File: config.mk
export PLATFORM = asap7
export DESIGN_NAME = scan_select_sequencer_flat
export DESIGN_NICKNAME = d
export VERILOG_FILES = /design/src/rtl/scan_select_if.sv /design/src/rtl/scan_select_sequencer.sv /design/src/flat_wrapper.sv
export SDC_FILE = /design/constraint.sdc
export NUM_CORES = 1
export LEC_CHECK = 0
export BUFFER_PORTS_ARGS = -buffer_cell BUFx2_ASAP7_75t_R
export CAP_MARGIN = 20
export CORE_MARGIN = 3
export CORE_UTILIZATION = 54
export CORNER = BC
export DETAILED_ROUTE_END_ITERATION = 10
export GPL_ROUTABILITY_DRIVEN = 0
export GPL_TIMING_DRIVEN = 0
export PLACE_DENSITY = 0.77
export RECOVER_POWER = 25
export SKIP_LAST_GASP = 1
export SLEW_MARGIN = 20
export SYNTH_ARGS = -nofsm -noshare
export SYNTH_HDL_FRONTEND = slang
export SYNTH_SLANG_ARGS = --single-unit
File: constraint.sdc
# times in ps, capacitances in fF
create_clock -name clk -period 503 [get_ports clk]
set_input_delay 0 -clock clk [delete_from_list [all_inputs] [get_ports clk]]
set_output_delay 0 -clock clk [all_outputs]
set_load 2 [all_outputs]
File: src/rtl/scan_select_if.sv
// Select/handshake bundle between the scan sequencer and its controller.
interface scan_select_if #(
    parameter int unsigned DW = 8
);
    logic          start;
    logic          stop;
    logic          cont;
    logic [7:0]    mask;
    logic [DW-1:0] dwell;
    logic          a;
    logic          b;
    logic          c;
    logic          en;
    logic          busy;
    logic          done;

    // Controller side: issues commands, observes select and status
    modport master (
        output start, stop, cont, mask, dwell,
        input  a, b, c, en, busy, done
    );

    // Sequencer side
    modport slave (
        input  start, stop, cont, mask, dwell,
        output a, b, c, en, busy, done
    );
endinterface

File: src/rtl/scan_select_sequencer.sv
// Steps a 3-to-8 decoder select through masked channels with a programmable dwell.
module scan_select_sequencer #(
    parameter int unsigned DW = 8
) (
    input  logic         clk,
    input  logic         rst_n,
    scan_select_if.slave bus
);

    localparam logic [0:0] IDLE = 1'b0;
    localparam logic [0:0] SCAN = 1'b1;

    logic [0:0]    state_q, state_d;
    logic [2:0]    sel_q,   sel_d;
    logic          en_q,    en_d;
    logic          busy_q,  busy_d;
    logic          done_q,  done_d;
    logic [7:0]    mask_q,  mask_d;
    logic          cont_q,  cont_d;
    logic [DW-1:0] dwell_q, dwell_d;
    logic [DW-1:0] cnt_q,   cnt_d;

    logic [DW-1:0] dwell_eff;
    logic [2:0]    lo_new;
    logic [2:0]    lo_latched;
    logic [3:0]    hi_next;

    // Index of lowest set bit (0 when mask is empty)
    function automatic logic [2:0] lowest_bit(input logic [7:0] m);
        logic [2:0] r;
        r = 3'd0;
        for (int i = 7; i >= 0; i--) begin
            if (m[i]) r = 3'(i);
        end
        return r;
    endfunction

    // {found, index} of the lowest set bit strictly above s
    function automatic logic [3:0] next_above(input logic [7:0] m, input logic [2:0] s);
        logic [3:0] r;
        r = 4'd0;
        for (int i = 7; i >= 0; i--) begin
            if (m[i] && (i > int'(s))) r = {1'b1, 3'(i)};
        end
        return r;
    endfunction

    // Channel search and dwell normalisation (zero dwell behaves as one cycle)
    always_comb begin
        dwell_eff  = (bus.dwell == '0) ? DW'(1) : bus.dwell;
        lo_new     = lowest_bit(bus.mask);
        lo_latched = lowest_bit(mask_q);
        hi_next    = next_above(mask_q, sel_q);
    end

    // Next-state and output decode
    always_comb begin
        state_d = state_q;
        sel_d   = sel_q;
        en_d    = en_q;
        busy_d  = busy_q;
        done_d  = 1'b0;
        mask_d  = mask_q;
        cont_d  = cont_q;
        dwell_d = dwell_q;
        cnt_d   = cnt_q;

        case (state_q)
            IDLE: begin
                en_d   = 1'b0;
                busy_d = 1'b0;
                if (bus.start && (bus.mask != 8'd0)) begin
                    mask_d  = bus.mask;
                    cont_d  = bus.cont;
                    dwell_d = dwell_eff;
                    sel_d   = lo_new;
                    en_d    = 1'b1;
                    busy_d  = 1'b1;
                    cnt_d   = dwell_eff - DW'(1);
                    state_d = SCAN;
                end
            end
            SCAN: begin
                if (bus.stop) begin
                    state_d = IDLE;
                    en_d    = 1'b0;
                    busy_d  = 1'b0;
                end else if (cnt_q != '0) begin
                    cnt_d = cnt_q - DW'(1);
                end else begin
                    cnt_d = dwell_q - DW'(1);
                    if (hi_next[3]) begin
                        sel_d = hi_next[2:0];
                    end else if (cont_q) begin
                        sel_d = lo_latched;
                    end else begin
                        state_d = IDLE;
                        en_d    = 1'b0;
                        busy_d  = 1'b0;
                        done_d  = 1'b1;
                    end
                end
            end
            default: begin
                state_d = IDLE;
                en_d    = 1'b0;
                busy_d  = 1'b0;
            end
        endcase
    end

    // State and output registers with synchronous reset
    always_ff @(posedge clk) begin
        if (!rst_n) begin
            state_q <= IDLE;
            sel_q   <= 3'd0;
            en_q    <= 1'b0;
            busy_q  <= 1'b0;
            done_q  <= 1'b0;
            mask_q  <= 8'd0;
            cont_q  <= 1'b0;
            dwell_q <= '0;
            cnt_q   <= '0;
        end else begin
            state_q <= state_d;
            sel_q   <= sel_d;
            en_q    <= en_d;
            busy_q  <= busy_d;
            done_q  <= done_d;
            mask_q  <= mask_d;
            cont_q  <= cont_d;
            dwell_q <= dwell_d;
            cnt_q   <= cnt_d;
        end
    end

    assign bus.a    = sel_q[2];
    assign bus.b    = sel_q[1];
    assign bus.c    = sel_q[0];
    assign bus.en   = en_q;
    assign bus.busy = busy_q;
    assign bus.done = done_q;

endmodule

File: src/flat_wrapper.sv
// flat-port wrapper written by rule: the top's interface ports become plain ports
module scan_select_sequencer_flat 
#(
    parameter int unsigned DW = 8
)
  (clk, rst_n, bus_start, bus_stop, bus_cont, bus_mask, bus_dwell, bus_a, bus_b, bus_c, bus_en, bus_busy, bus_done);
  scan_select_if #(.DW(DW)) bus_i ();
  input  logic clk;
  input  logic rst_n;
  input wire logic [$bits(bus_i.start)-1:0] bus_start;
  input wire logic [$bits(bus_i.stop)-1:0] bus_stop;
  input wire logic [$bits(bus_i.cont)-1:0] bus_cont;
  input wire logic [$bits(bus_i.mask)-1:0] bus_mask;
  input wire logic [$bits(bus_i.dwell)-1:0] bus_dwell;
  output wire logic [$bits(bus_i.a)-1:0] bus_a;
  output wire logic [$bits(bus_i.b)-1:0] bus_b;
  output wire logic [$bits(bus_i.c)-1:0] bus_c;
  output wire logic [$bits(bus_i.en)-1:0] bus_en;
  output wire logic [$bits(bus_i.busy)-1:0] bus_busy;
  output wire logic [$bits(bus_i.done)-1:0] bus_done;
  assign bus_i.start = bus_start;
  assign bus_i.stop = bus_stop;
  assign bus_i.cont = bus_cont;
  assign bus_i.mask = bus_mask;
  assign bus_i.dwell = bus_dwell;
  assign bus_a = bus_i.a;
  assign bus_b = bus_i.b;
  assign bus_c = bus_i.c;
  assign bus_en = bus_i.en;
  assign bus_busy = bus_i.busy;
  assign bus_done = bus_i.done;
  scan_select_sequencer #(.DW(DW)) u_core (.clk(clk), .rst_n(rst_n), .bus(bus_i));
endmodule
* Word level (Yosys, flattened, before mapping)
Cells that the tools add are included.
Operators by class: $add $sub $neg 3, $lt $le $gt $ge 7, equal/unequal tests 7, mux-type cells 46, bitwise operators 2, reductions and logical operators 16
Operators with widths (count):
- $mux W3 | 21
- $mux W8 | 4
- $mux W4 | 7
- $sub A8 B1 Y8 const B | 3
- $pmux W8 S2 | 1
- $reduce_bool A8 Y1 | 2
- $gt A3 B3 Y1 const A | 4
- $ne A3 B3 Y1 const B | 4
- $mux W1 | 10
- $logic_and A1 B1 Y1 | 8
- $logic_not A8 Y1 | 1
- $gt A2 B3 Y1 const A | 2
- $pmux W3 S2 | 1
- $reduce_or A5 Y1 | 1
- $ne A2 B2 Y1 const B | 2
- $pmux W1 S2 | 2
- $reduce_and A2 Y1 | 2
- $reduce_and A4 Y1 | 1
- $gt A1 B3 Y1 const A | 1
- $reduce_and A3 Y1 | 1
- $ne A2 B1 Y1 const B | 1
- $not A1 Y1 | 2
Word-level totals: bits in registers 31, input bits 21, output and inout port bits 6, word-level logic and storage cells 89

* Longest topological paths before layout
Gate-level depths: netlist (run 1).
depth after elaboration 13, gate-level depth with buffers 9, depth with buffers taken out 7

* Worst setup path before layout (run 1)
Ideal clock, no wire load.
kind register to register, start point register u_core.cnt_q[6], end point register u_core.cnt_q[6], library setup time 15.2 ps, arrival 200.7 ps, required time 487.8 ps, slack 287.2 ps, cell stages (with the launch flop) 8, buffers on the path 0, clock period less this slack 215.8 ps, path through DFFHQNx1 AND4x2 NAND3x1 OA21x2 AND4x2 AND3x2 XOR2x1 OA211x2
Between the ends: longest elaborated chain between the ends 4, elaborated cells on any way between the ends 5, classes of those cells 1 x add/sub; 3 x mux; 1 x reduce/logical
Ends and longest elaborated chain:
- from (decl) | line scan_select_sequencer.sv:21 | logic [DW-1:0] cnt_q, cnt_d;
- from (signal assigned) | line scan_select_sequencer.sv:133 | cnt_q <= cnt_d;
- $sub A8 B1 Y8 or $reduce_bool A8 Y1 (tied branches) | line scan_select_sequencer.sv:89, scan_select_sequencer.sv:88
- $mux W8 (*) | line scan_select_sequencer.sv:88 | end else if (cnt_q != '0) begin
- $mux W8 (*) | line scan_select_sequencer.sv:84 | if (bus.stop) begin
- $pmux W8 S2 (*) | line scan_select_sequencer.sv:68 | case (state_q)
Every way passes the cells marked *; elsewhere a longest branch is shown, timed or not. The select of a mux whose other input is x is not followed. A chain may end at the register's enable or synchronous reset.

* Final worst setup path (run 1)
start point register u_core.cnt_q[1], end point register u_core.cnt_q[7]
Same word-level chain as after synthesis.

==> results.toml, run 1 <==
[floorplanning]
placementRows = 25
coreArea_um2 = 48.1
die_area_um2 = 174
initial_core_util_pct = 58.3
dieWidth_um = 13.2
pin_count = 27
die-height_um = 13.2

[worst_setup_path]
worstSetupEndpointType = "register"
max_stage_delay_ps = 51
cp_cell_sequence = "AND4x2 > NAND3x1 > OA21x2 > AND4x2 > AND3x1 > XNOR2x1 > OA211x2"
worstPathMaxFanout = 5
cpMostUsedCell = "AND4x2"
r2r_slack_ps = 272
cp_data_required_time_ps = 533
reg2regPathDepth = 7
r2r_end = "u_core.cnt_q[7]"
slowest_stage = "DFFHQNx1"
crit_type = "register to register"
r2r_start = "u_core.cnt_q[1]"
start_kind = "register"
arrival_ps = 261

[min_path]
hold-path-endpoint = "u_core.mask_q[2]"
min_from = "bus_mask[2]"
hp-class = "primary input to register"
hold-path-cell-count = 3

[sta]
worst_slack_ps = 272
fin_skew_ps = 3.35
max_freq_ghz = 4.33
finalCriticalPeriod_ps = 231
worst_slew_pin_slew_ps = 60.3
grt_setup_unrepaired = "no"
setup_viol = 0
relSlewSlack_pct = 81.2
hold_viol = 0
timing.setup.tns_ps = 0
slew_viol_final = 0
finalCritPeriodShare_pct = 45.9

[drt]
dr.max_layer_used = "M5"
avgRoutedWirePerCell_um = 1.90
drc = 0
vias = 2327
ant_nets = 0
wl_m3_um = 273
drtIter0Drc = 62
viasPerCell = 6.97
wl_m2_um = 243
firstDrtPassIters = 3
drt-total-wl_um = 633
wl_m4_um = 102

[synth]
netlist_area_um2 = 28.0
synth-compound-area-share_pct = 30.4
synth_flop_cell = "DFFHQNx1"
ys_seq_elements = 31
ys_types = 37
yosys-top-cells-count = "31 x DFFHQNx1, 28 x NAND2x1, 27 x OA211x2, 25 x INVx1, 13 x OR2x2"
ys_seq_area_share_pct = 32.2
synth-xor-area-share_pct = 2.39
postSynthCellCount = 227
synth_comb_area_leader = "compound AO/OA/AOI/OAI gates"
yosysTopAreaCell = "DFFHQNx1"
syn_nets = 248
yosysMostFrequentCell = "DFFHQNx1"
yosys-top-cells-area = "DFFHQNx1 32%, OA211x2 11%, NAND2x1 8.7%"
syn_avg_cell_area_um2 = 0.124
ys_async_sr_fraction_pct = 0
yosysTopAreaCellShare_pct = 32.2
yosys.area_share.simple_pct = 26.3
synthAdderAreaFrac_pct = 0
yosysWarnings = 1

[run]
max_cap_viol_count = 0

[global_routing]
grt-ovfl-total = 0
grt_pass1_vias = 2067
grt_pass1_wl_mm = 1.01
grt_start_max_net_pins = 11
grt_usage_pct = 4.40

[final_layout]
final_util_pct = 69.8
fin_nets = 304
n_antenna_cell = 0
layout-drive-gt1-share_pct = 48.9
stdcell_count = 334
areaGrowthSynthToFinish_pct = 19.8

[clocking]
cts.path.max_buffers = 2
cts_sinks = 31
root_buffer = "BUFx2"
numCtsBuffers = 5
htreeDepth = 2
clk_pin_slew_ps = 22
clk_latency_ps = 38
cts_tree = "done"

[placement]
place_ws_ps = 273
dp_cells = 302
hpwl_um = 489
io_buffers = 25

[power_and_ir_drop]
pwr-share-clk_pct = 22.6
irDropWorstVdd_mv = 1.53
pwr-share-seq_pct = 43.6
powerDensity_mw_per_mm2 = 7630
p_comb_share_pct = 33.8
leakage_nw = 20.3
switching_power_w = 0.0000822
p_int_w = 0.000174
power.total_w = 0.000256
p_sw_share_pct = 32.1

[run_status]
status = "finished, final reports clean"
## registers in the layout, indices dropped and copies added (netlist names)
signal / flops
u_core.cnt_q: 8
u_core.dwell_q: 8
u_core.mask_q: 8
u_core.sel_q: 3
u_core.bus.done: 1
u_core.bus.en: 1
u_core.cont_q: 1
u_core.state_q: 1
## cell usage in the layout, fill, tap and decap left out, types with 3 or more instances in the layout
cell type and n:
AND2x2 5, AND3x1 9, AND4x2 3, AO21x1 12, AO221x1 3, AO22x1 3, AO32x1 3, AOI21x1 3
BUFx2 64, DFFHQNx1 31, INVx1 26, NAND2x1 28, NOR2x1 8, OA211x2 27, OA21x2 12, OAI21x1 3
OR2x2 13, OR3x1 4, OR4x1 3
## layer usage
metal  vias to the layer above  GRT usage [%]
M3                         164           7.84
M6                           0              0
M7                           -              0
M2                        1241           9.96
M4                          14           2.57
M5                           0           1.02
M1                         908              -
## layout make-up
cell class / instances / area (um^2)
Sequential cell: 31 / 9.04
Tap cell: 50 / 1.46
Multi-Input combinational cell: 157 / 16.6
Fill cell: 277 / 14.5
Clock buffer: 8 / 0.671
Inverter: 27 / 1.24
Timing Repair Buffer: 49 / 3.57
Buffer: 12 / 1.04
## logic make-up (layout without fill, tap and decap cells)
| family | Yosys count | after routing |
|---|---|---|
| simple gates | 79 | 79 |
| compound gates | 74 | 74 |
| buf+inv | 39 | 96 |
| flops | 31 | 31 |
| xor+xnor | 4 | 4 |
## critical path, delay by kind of cell (launching register included)
family | cells | cell delay [ps]
AOI/OAI and AO/OA | 2 | 45
DFF | 1 | 51
and+or+nand+nor | 4 | 107
xor gates and xnor gates | 1 | 17
## timing repair
action | CTS | global route
resized for setup | 0 | 0
hold buffers | 21 | 3
setup buffers | 0 | 0
endpoints found under the hold margin | 31 | 3
## stage by stage
stage               area [um^2]  hold WS (ps)
finish                     33.6          2.17
global route               33.6         0.554
CTS                        33.5         0.664
detailed placement         31.3          22.8
global placement           31.3          22.7
floorplan                  28.0          11.1
## worst max-delay path by stage
| stage | startpoint | end | slack [ps] | cells after the start |
|---|---|---|---|---|
| after global placement | u_core.cnt_q[1] | u_core.cnt_q[6] | 272 | 7 |
| after detailed placement | u_core.cnt_q[1] | u_core.cnt_q[6] | 273 | 7 |
| after global routing | u_core.state_q | u_core.cnt_q[1] | 264 | 8 |
| final | u_core.cnt_q[1] | u_core.cnt_q[7] | 272 | 7 |
| after floorplan | u_core.cnt_q[6] | u_core.cnt_q[6] | 287 | 7 |
| after CTS | u_core.cnt_q[1] | u_core.cnt_q[6] | 275 | 7 |
## power by group through the flow
stage | Clock (W) | Sequential [W] | Combinational, W
after floorplan | 0 | 0.000114 | 0.0000705
after global placement | 0 | 0.000115 | 0.0000826
after detailed placement | 0 | 0.000115 | 0.0000830
after CTS | 0.0000578 | 0.000112 | 0.0000866
final | 0.0000579 | 0.000112 | 0.0000866
after global routing | 0.0000604 | 0.000112 | 0.0000906
Note: power is estimated with default switching activity, not from simulation.
==> run 2: changes to the inputs <==
Settings changed: ABC_AREA set to 1, CORE_UTILIZATION 54 to 53, PLACE_DENSITY 0.77 to 0.78.
Clock period 503 ps to 190 ps, I/O delays scaled along.
==> run 2 against run 1 <==
The run now ends with setup timing unresolved. Fmax increased by 14%. Sequential share of layout area down 4.6 points. Register-to-register slack got worse by 280 ps. Critical path type unchanged. Global-route usage grew 0.38 points. Clock skew decreased by 0.28 ps. Power grew to 3.0 times the previous value. Die area grew 5.4%. Synthesized cell count grew 12%. Routed wire length is 13% higher. Via count increased by 9.6%.
==> results.toml, run 2 <==
[run_status]
status = "complete, but fails checks"
violations = "setup timing"

[synth]
yosysMostFrequentCell = "DFFHQNx1"
yosys-top-cells-count = "31 x DFFHQNx1, 30 x INVx1, 27 x NAND2x1, 22 x AO21x1, 22 x AOI21x1"
netlist_area_um2 = 30.3
synth-compound-area-share_pct = 30.7
yosys-top-cells-area = "DFFHQNx1 30%, AOI21x1 8.5%, NAND2x1 7.8%"
ys_seq_elements = 31
ys_types = 33
yosysWarnings = 1
yosys.area_share.simple_pct = 30.0
syn_nets = 276
synthAdderAreaFrac_pct = 0
ys_seq_area_share_pct = 29.8
synth_comb_area_leader = "compound AO/OA/AOI/OAI gates"
synth-xor-area-share_pct = 1.11
yosysTopAreaCell = "DFFHQNx1"
postSynthCellCount = 255
yosysTopAreaCellShare_pct = 29.8
syn_avg_cell_area_um2 = 0.119
synth_flop_cell = "DFFHQNx1"
ys_async_sr_fraction_pct = 0

[floorplanning]
die-height_um = 13.6
initial_core_util_pct = 55.4
pin_count = 27
die_area_um2 = 184
dieWidth_um = 13.6
placementRows = 27
coreArea_um2 = 54.7

[sta]
fin_hold_ws_ps = 1.93
slew_viol_final = 0
hold_viol = 0
max_freq_ghz = 4.95
worst_slew_pin_slew_ps = 49.4
fin_skew_ps = 3.07
grt_setup_unrepaired = "yes"
finalCriticalPeriod_ps = 202
setup_viol = 11
finalCritPeriodShare_pct = 106
relSlewSlack_pct = 84.6
worst_slack_ps = -12.0

[placement]
hpwl_um = 497
dp_cells = 334
io_buffers = 25
place_ws_ps = -20.0

[clocking]
cts_sinks = 31
clk_latency_ps = 38
cts.path.max_buffers = 2
root_buffer = "BUFx2"
numCtsBuffers = 5
htreeDepth = 2
cts_tree = "done"
clk_pin_slew_ps = 21

[worst_setup_path]
worstSetupEndpointType = "register"
startpoint = "u_core.cnt_q[7]"
r2r_start = "u_core.cnt_q[7]"
crit_type = "register to register"
cp_data_required_time_ps = 219
worstPathMaxFanout = 8
arrival_ps = 231
start_kind = "register"
r2r_slack_ps = -12

[drt]
drtIter0Drc = 14
viasPerCell = 6.18
ant_nets = 0
vias = 2551
drt-total-wl_um = 718
firstDrtPassIters = 4
drc = 0
avgRoutedWirePerCell_um = 1.74

[run]
max_cap_viol_count = 0

[final_layout]
final_cell_mix = "80 x BUFx2, 31 x INVx1, 31 x DFFHQNx1"
n_antenna_cell = 0
fin_nets = 379
layout-drive-gt1-share_pct = 51.5
areaGrowthSynthToFinish_pct = 33.6
final_util_pct = 74.0
reg_top3 = "u_core.cnt_q x8, u_core.dwell_q x8, u_core.mask_q x8"
stdcell_count = 413
fillers = 293
final_common_cell = "BUFx2"

[power_and_ir_drop]
irDropWorstVdd_mv = 5.52
powerDensity_mw_per_mm2 = 18800
leakage_nw = 25.3
power.total_w = 0.000763

[min_path]
min_from = "bus_dwell[2]"
hp-class = "primary input to register"

[global_routing]
grt_pass1_vias = 2417
grt_pass1_wl_mm = 1.13
grt_usage_pct = 4.78
grt-ovfl-total = 0
grt_start_max_net_pins = 11
==> run 2: worst max-delay path, cell delays in order (launching register included) <==
cell and delay, ps:
DFFHQNx1 46, NAND2x1 17, NOR2x2 12, NAND2x2 22, OAI21x1 11, NAND2x1 13, NAND2x1 14, NOR2x2 14
NAND2x2 11, XOR2x1 20, AOI21x1 9
==> run 2: per-layer routing <==
layer  wire length (um)  vias up  GRT usage, %  share of wire (%)
M1                    -     1040             -                  -
M2                  268     1346          10.0                 37
M3                  346      136          9.49                 48
M4                   73       29          2.31                 10
M5                   29        0          1.33                4.0
M6                    0        0             0                  0
M7                    0        -             0                  0
==> run 2: metrics by stage <==
step                setup TNS, ps  cell area [um^2]
finish                      -83.4              40.5
CTS                         -39.1              39.8
global route                 -165              40.5
detailed placement           -124              33.7
floorplan                   -40.2              30.3
global placement             -113              33.7
==> run 2: cell families after synthesis <==
kind of cell / Yosys count
DFF: 31
xor gates and xnor gates: 2
and+or+nand+nor: 91
AOI/OAI and AO/OA: 86
buffers and inverters: 45
==> run 2: layout make-up <==
| cell class | count | area (um^2) | area share [%] |
|---|---|---|---|
| tap | 54 | 1.57 | 3.89 |
| timing repair buffer | 96 | 7.54 | 18.6 |
| inverter | 35 | 1.69 | 4.18 |
| clock buffer | 8 | 0.671 | 1.66 |
| multi-input combinational | 179 | 19.1 | 47.2 |
| buffer | 10 | 0.860 | 2.12 |
| sequential | 31 | 9.04 | 22.3 |
==> run 2: final timing paths <==
path / to / cells past startpoint
hold / removal: u_core.dwell_q[2] / 5
setup reg to reg: u_core.cnt_q[5] / 10
hold reg to reg: u_core.dwell_q[7] / 2
setup / recovery: u_core.cnt_q[5] / 10
==> run 2: power breakdown <==
part	total (W)	switching (W)	leakage, nW	internal [W]
logic	0.000314	0.000158	19.9	0.000157
clock network	0.000155	0.0000879	0.435	0.0000672
registers	0.000293	0.0000207	4.99	0.000273
total	0.000763	0.000267	25.3	0.000496
==> run 2: repair_timing <==
action,in CTS,in global routing
pin swaps,20,19
hold buffers,42,0
endpoints found under the hold margin,23,0
endpoints found under the setup margin,9,12
setup buffers,22,8
resized for setup,6,2
==> run 3: changes to the inputs <==
==> constraint.sdc (replaced) <==
# times in ps, capacitances in fF
create_clock -name clk -period 190 [get_ports clk]
set_input_delay 19 -clock clk [delete_from_list [all_inputs] [get_ports clk]]
set_output_delay 19 -clock clk [all_outputs]
set_load 2 [all_outputs]
==> run 3 against run 2 <==
Cell count shrank 8.2%. Critical path type unchanged. Die area is the same. Sequential share of layout area up 1.4 points. The flow still finishes with violations (setup timing). Routed wire length is 6.3% lower. Combinational power is 5% lower. Design area decreased by 6.0%. Largest cell class unchanged. Count of clock-buffer cells in the layout did not move. Clock skew is 0.19 ps lower. First-iteration DRC count increased by 64%. Sequential power hardly changed. Global-route usage fell by 0.29 points. Via count shrank 8.3%.
==> results.toml, run 3 (synthesis results as in run 2) <==
[run_status]
status = "complete, but fails checks"
violations = "setup timing"

[global_routing]
grt_usage_pct = 4.49
grt_pass1_vias = 2261
grt-ovfl-total = 0
grt_start_max_net_pins = 11
grt_pass1_wl_mm = 1.06

[power_and_ir_drop]
pwr-share-seq_pct = 39.4
p_comb_share_pct = 39.8
switching_power_w = 0.000261
p_sw_share_pct = 35.0
pwr-share-clk_pct = 20.8
leakage_nw = 23.8
irDropWorstVdd_mv = 5.70
powerDensity_mw_per_mm2 = 19600
power.total_w = 0.000745
p_int_w = 0.000484

[min_path]
hp-class = "primary input to register"
min_from = "bus_dwell[5]"

[clocking]
cts_sinks = 31
htreeDepth = 2
cts_tree = "done"
root_buffer = "BUFx2"
clk_latency_ps = 38
clk_pin_slew_ps = 21
numCtsBuffers = 5
cts.path.max_buffers = 2

[floorplanning]
placementRows = 27
coreArea_um2 = 54.7
die_area_um2 = 184
dieWidth_um = 13.6
initial_core_util_pct = 55.4
die-height_um = 13.6
pin_count = 27

[sta]
worst_slack_ps = -11.0
setup_viol = 10
relSlewSlack_pct = 84.7
slew_viol_final = 0
grt_setup_unrepaired = "yes"
fin_hold_ws_ps = 2.32
worst_slew_pin_slew_ps = 49.0
fin_skew_ps = 2.88
max_freq_ghz = 4.98
hold_viol = 0
finalCriticalPeriod_ps = 201
finalCritPeriodShare_pct = 106

[placement]
io_buffers = 25
dpl_cell_area_um2 = 33.7
hpwl_um = 497
place_ws_ps = -20.0
dp_cells = 334

[run]
max_cap_viol_count = 0

[worst_setup_path]
cpMostUsedCell = "NAND2x1"
worstSetupEndpointType = "register"
crit_type = "register to register"
max_stage_delay_ps = 46
arrival_ps = 230
slowest_stage = "DFFHQNx1"
start_kind = "register"
cp_data_required_time_ps = 219
worstPathMaxFanout = 8
r2r_start = "u_core.cnt_q[7]"
cp_cell_sequence = "NAND2x1 > NOR2x2 > NAND2x2 > OAI21x1 > NAND2x1 > NAND2x1 > NOR2x2 > NAND2x2 > XOR2x1 > AOI21x1"
startpoint = "u_core.cnt_q[7]"

[final_layout]
fin_area_um2 = 38.0
final_common_cell = "BUFx2"
fin_nets = 345
multiInputGateArea_um2 = 19.1
n_antenna_cell = 0
areaGrowthSynthToFinish_pct = 25.6
seqCellArea_um2 = 9.04
final_cell_mix = "47 x BUFx2, 31 x DFFHQNx1, 29 x INVx1"
reg_top3 = "u_core.cnt_q x8, u_core.dwell_q x8, u_core.mask_q x8"
fillers = 312
stdcell_count = 379
layout-drive-gt1-share_pct = 47.1

[drt]
ant_nets = 0
vias = 2338
drt-total-wl_um = 673
wl_m2_um = 258
wl_m4_um = 71
wl_m3_um = 315
drtIter0Drc = 23
drc = 0
avgRoutedWirePerCell_um = 1.78
viasPerCell = 6.17
firstDrtPassIters = 4
## run 3: cell types whose count changed in the layout (fill, tap and decap cells not counted), sizes merged
cell and delta:
BUF -34
## run 3: metal layers
layer | up-vias | track usage, % | share of wire, %
M7 | - | 0 | 0
M5 | 0 | 1.44 | 4.0
M6 | 0 | 0 | 0
M2 | 1220 | 9.50 | 38
M1 | 972 | - | -
M3 | 124 | 8.60 | 47
M4 | 22 | 2.28 | 11
## run 3: through the flow
step	utilization (%)	setup TNS (ps)
after CTS	67.9	-39.1
after global placement	61.6	-113
after global routing	69.5	-118
after detailed placement	61.6	-124
after floorplan	-	-40.2
final	69.5	-47.5
## run 3: critical path, delay by kind of cell (launching register included)
kind	cells	cell delay, ps
AOI/OAI and AO/OA	2	20
xor gates and xnor gates	1	20
DFF	1	46
and+or+nand+nor	7	102
## run 3: worst paths after layout
kind | endpoint | slack (ps) | cells after the start
max | u_core.cnt_q[5] | -11 | 10
min | u_core.dwell_q[5] | 2 | 2
max reg2reg | u_core.cnt_q[5] | -11 | 10
min reg2reg | u_core.dwell_q[7] | 46 | 2
## run 3: timing repair
action / CTS / global route
endpoints found under the hold margin: 6 / 2
pin swaps: 20 / 21
setup buffers: 22 / 8
endpoints found under the setup margin: 9 / 10
hold buffers: 6 / 2
resized for setup: 6 / 2
## run 3: power groups by stage
stage	registers, W	logic, W	clock network, W
after floorplan	0.000302	0.000208	0
final	0.000293	0.000297	0.000155
after global routing	0.000295	0.000309	0.000163
after CTS	0.000293	0.000280	0.000154
after global placement	0.000304	0.000239	0
after detailed placement	0.000304	0.000241	0
## run 3: final cells by class
cell class | count | share of cell area [%]
Multi-Input combinational cell | 179 | 50.2
Sequential cell | 31 | 23.8
Timing Repair Buffer | 62 | 13.3
Inverter | 35 | 4.56
Tap cell | 54 | 4.14
Buffer | 10 | 2.22
Clock buffer | 8 | 1.76
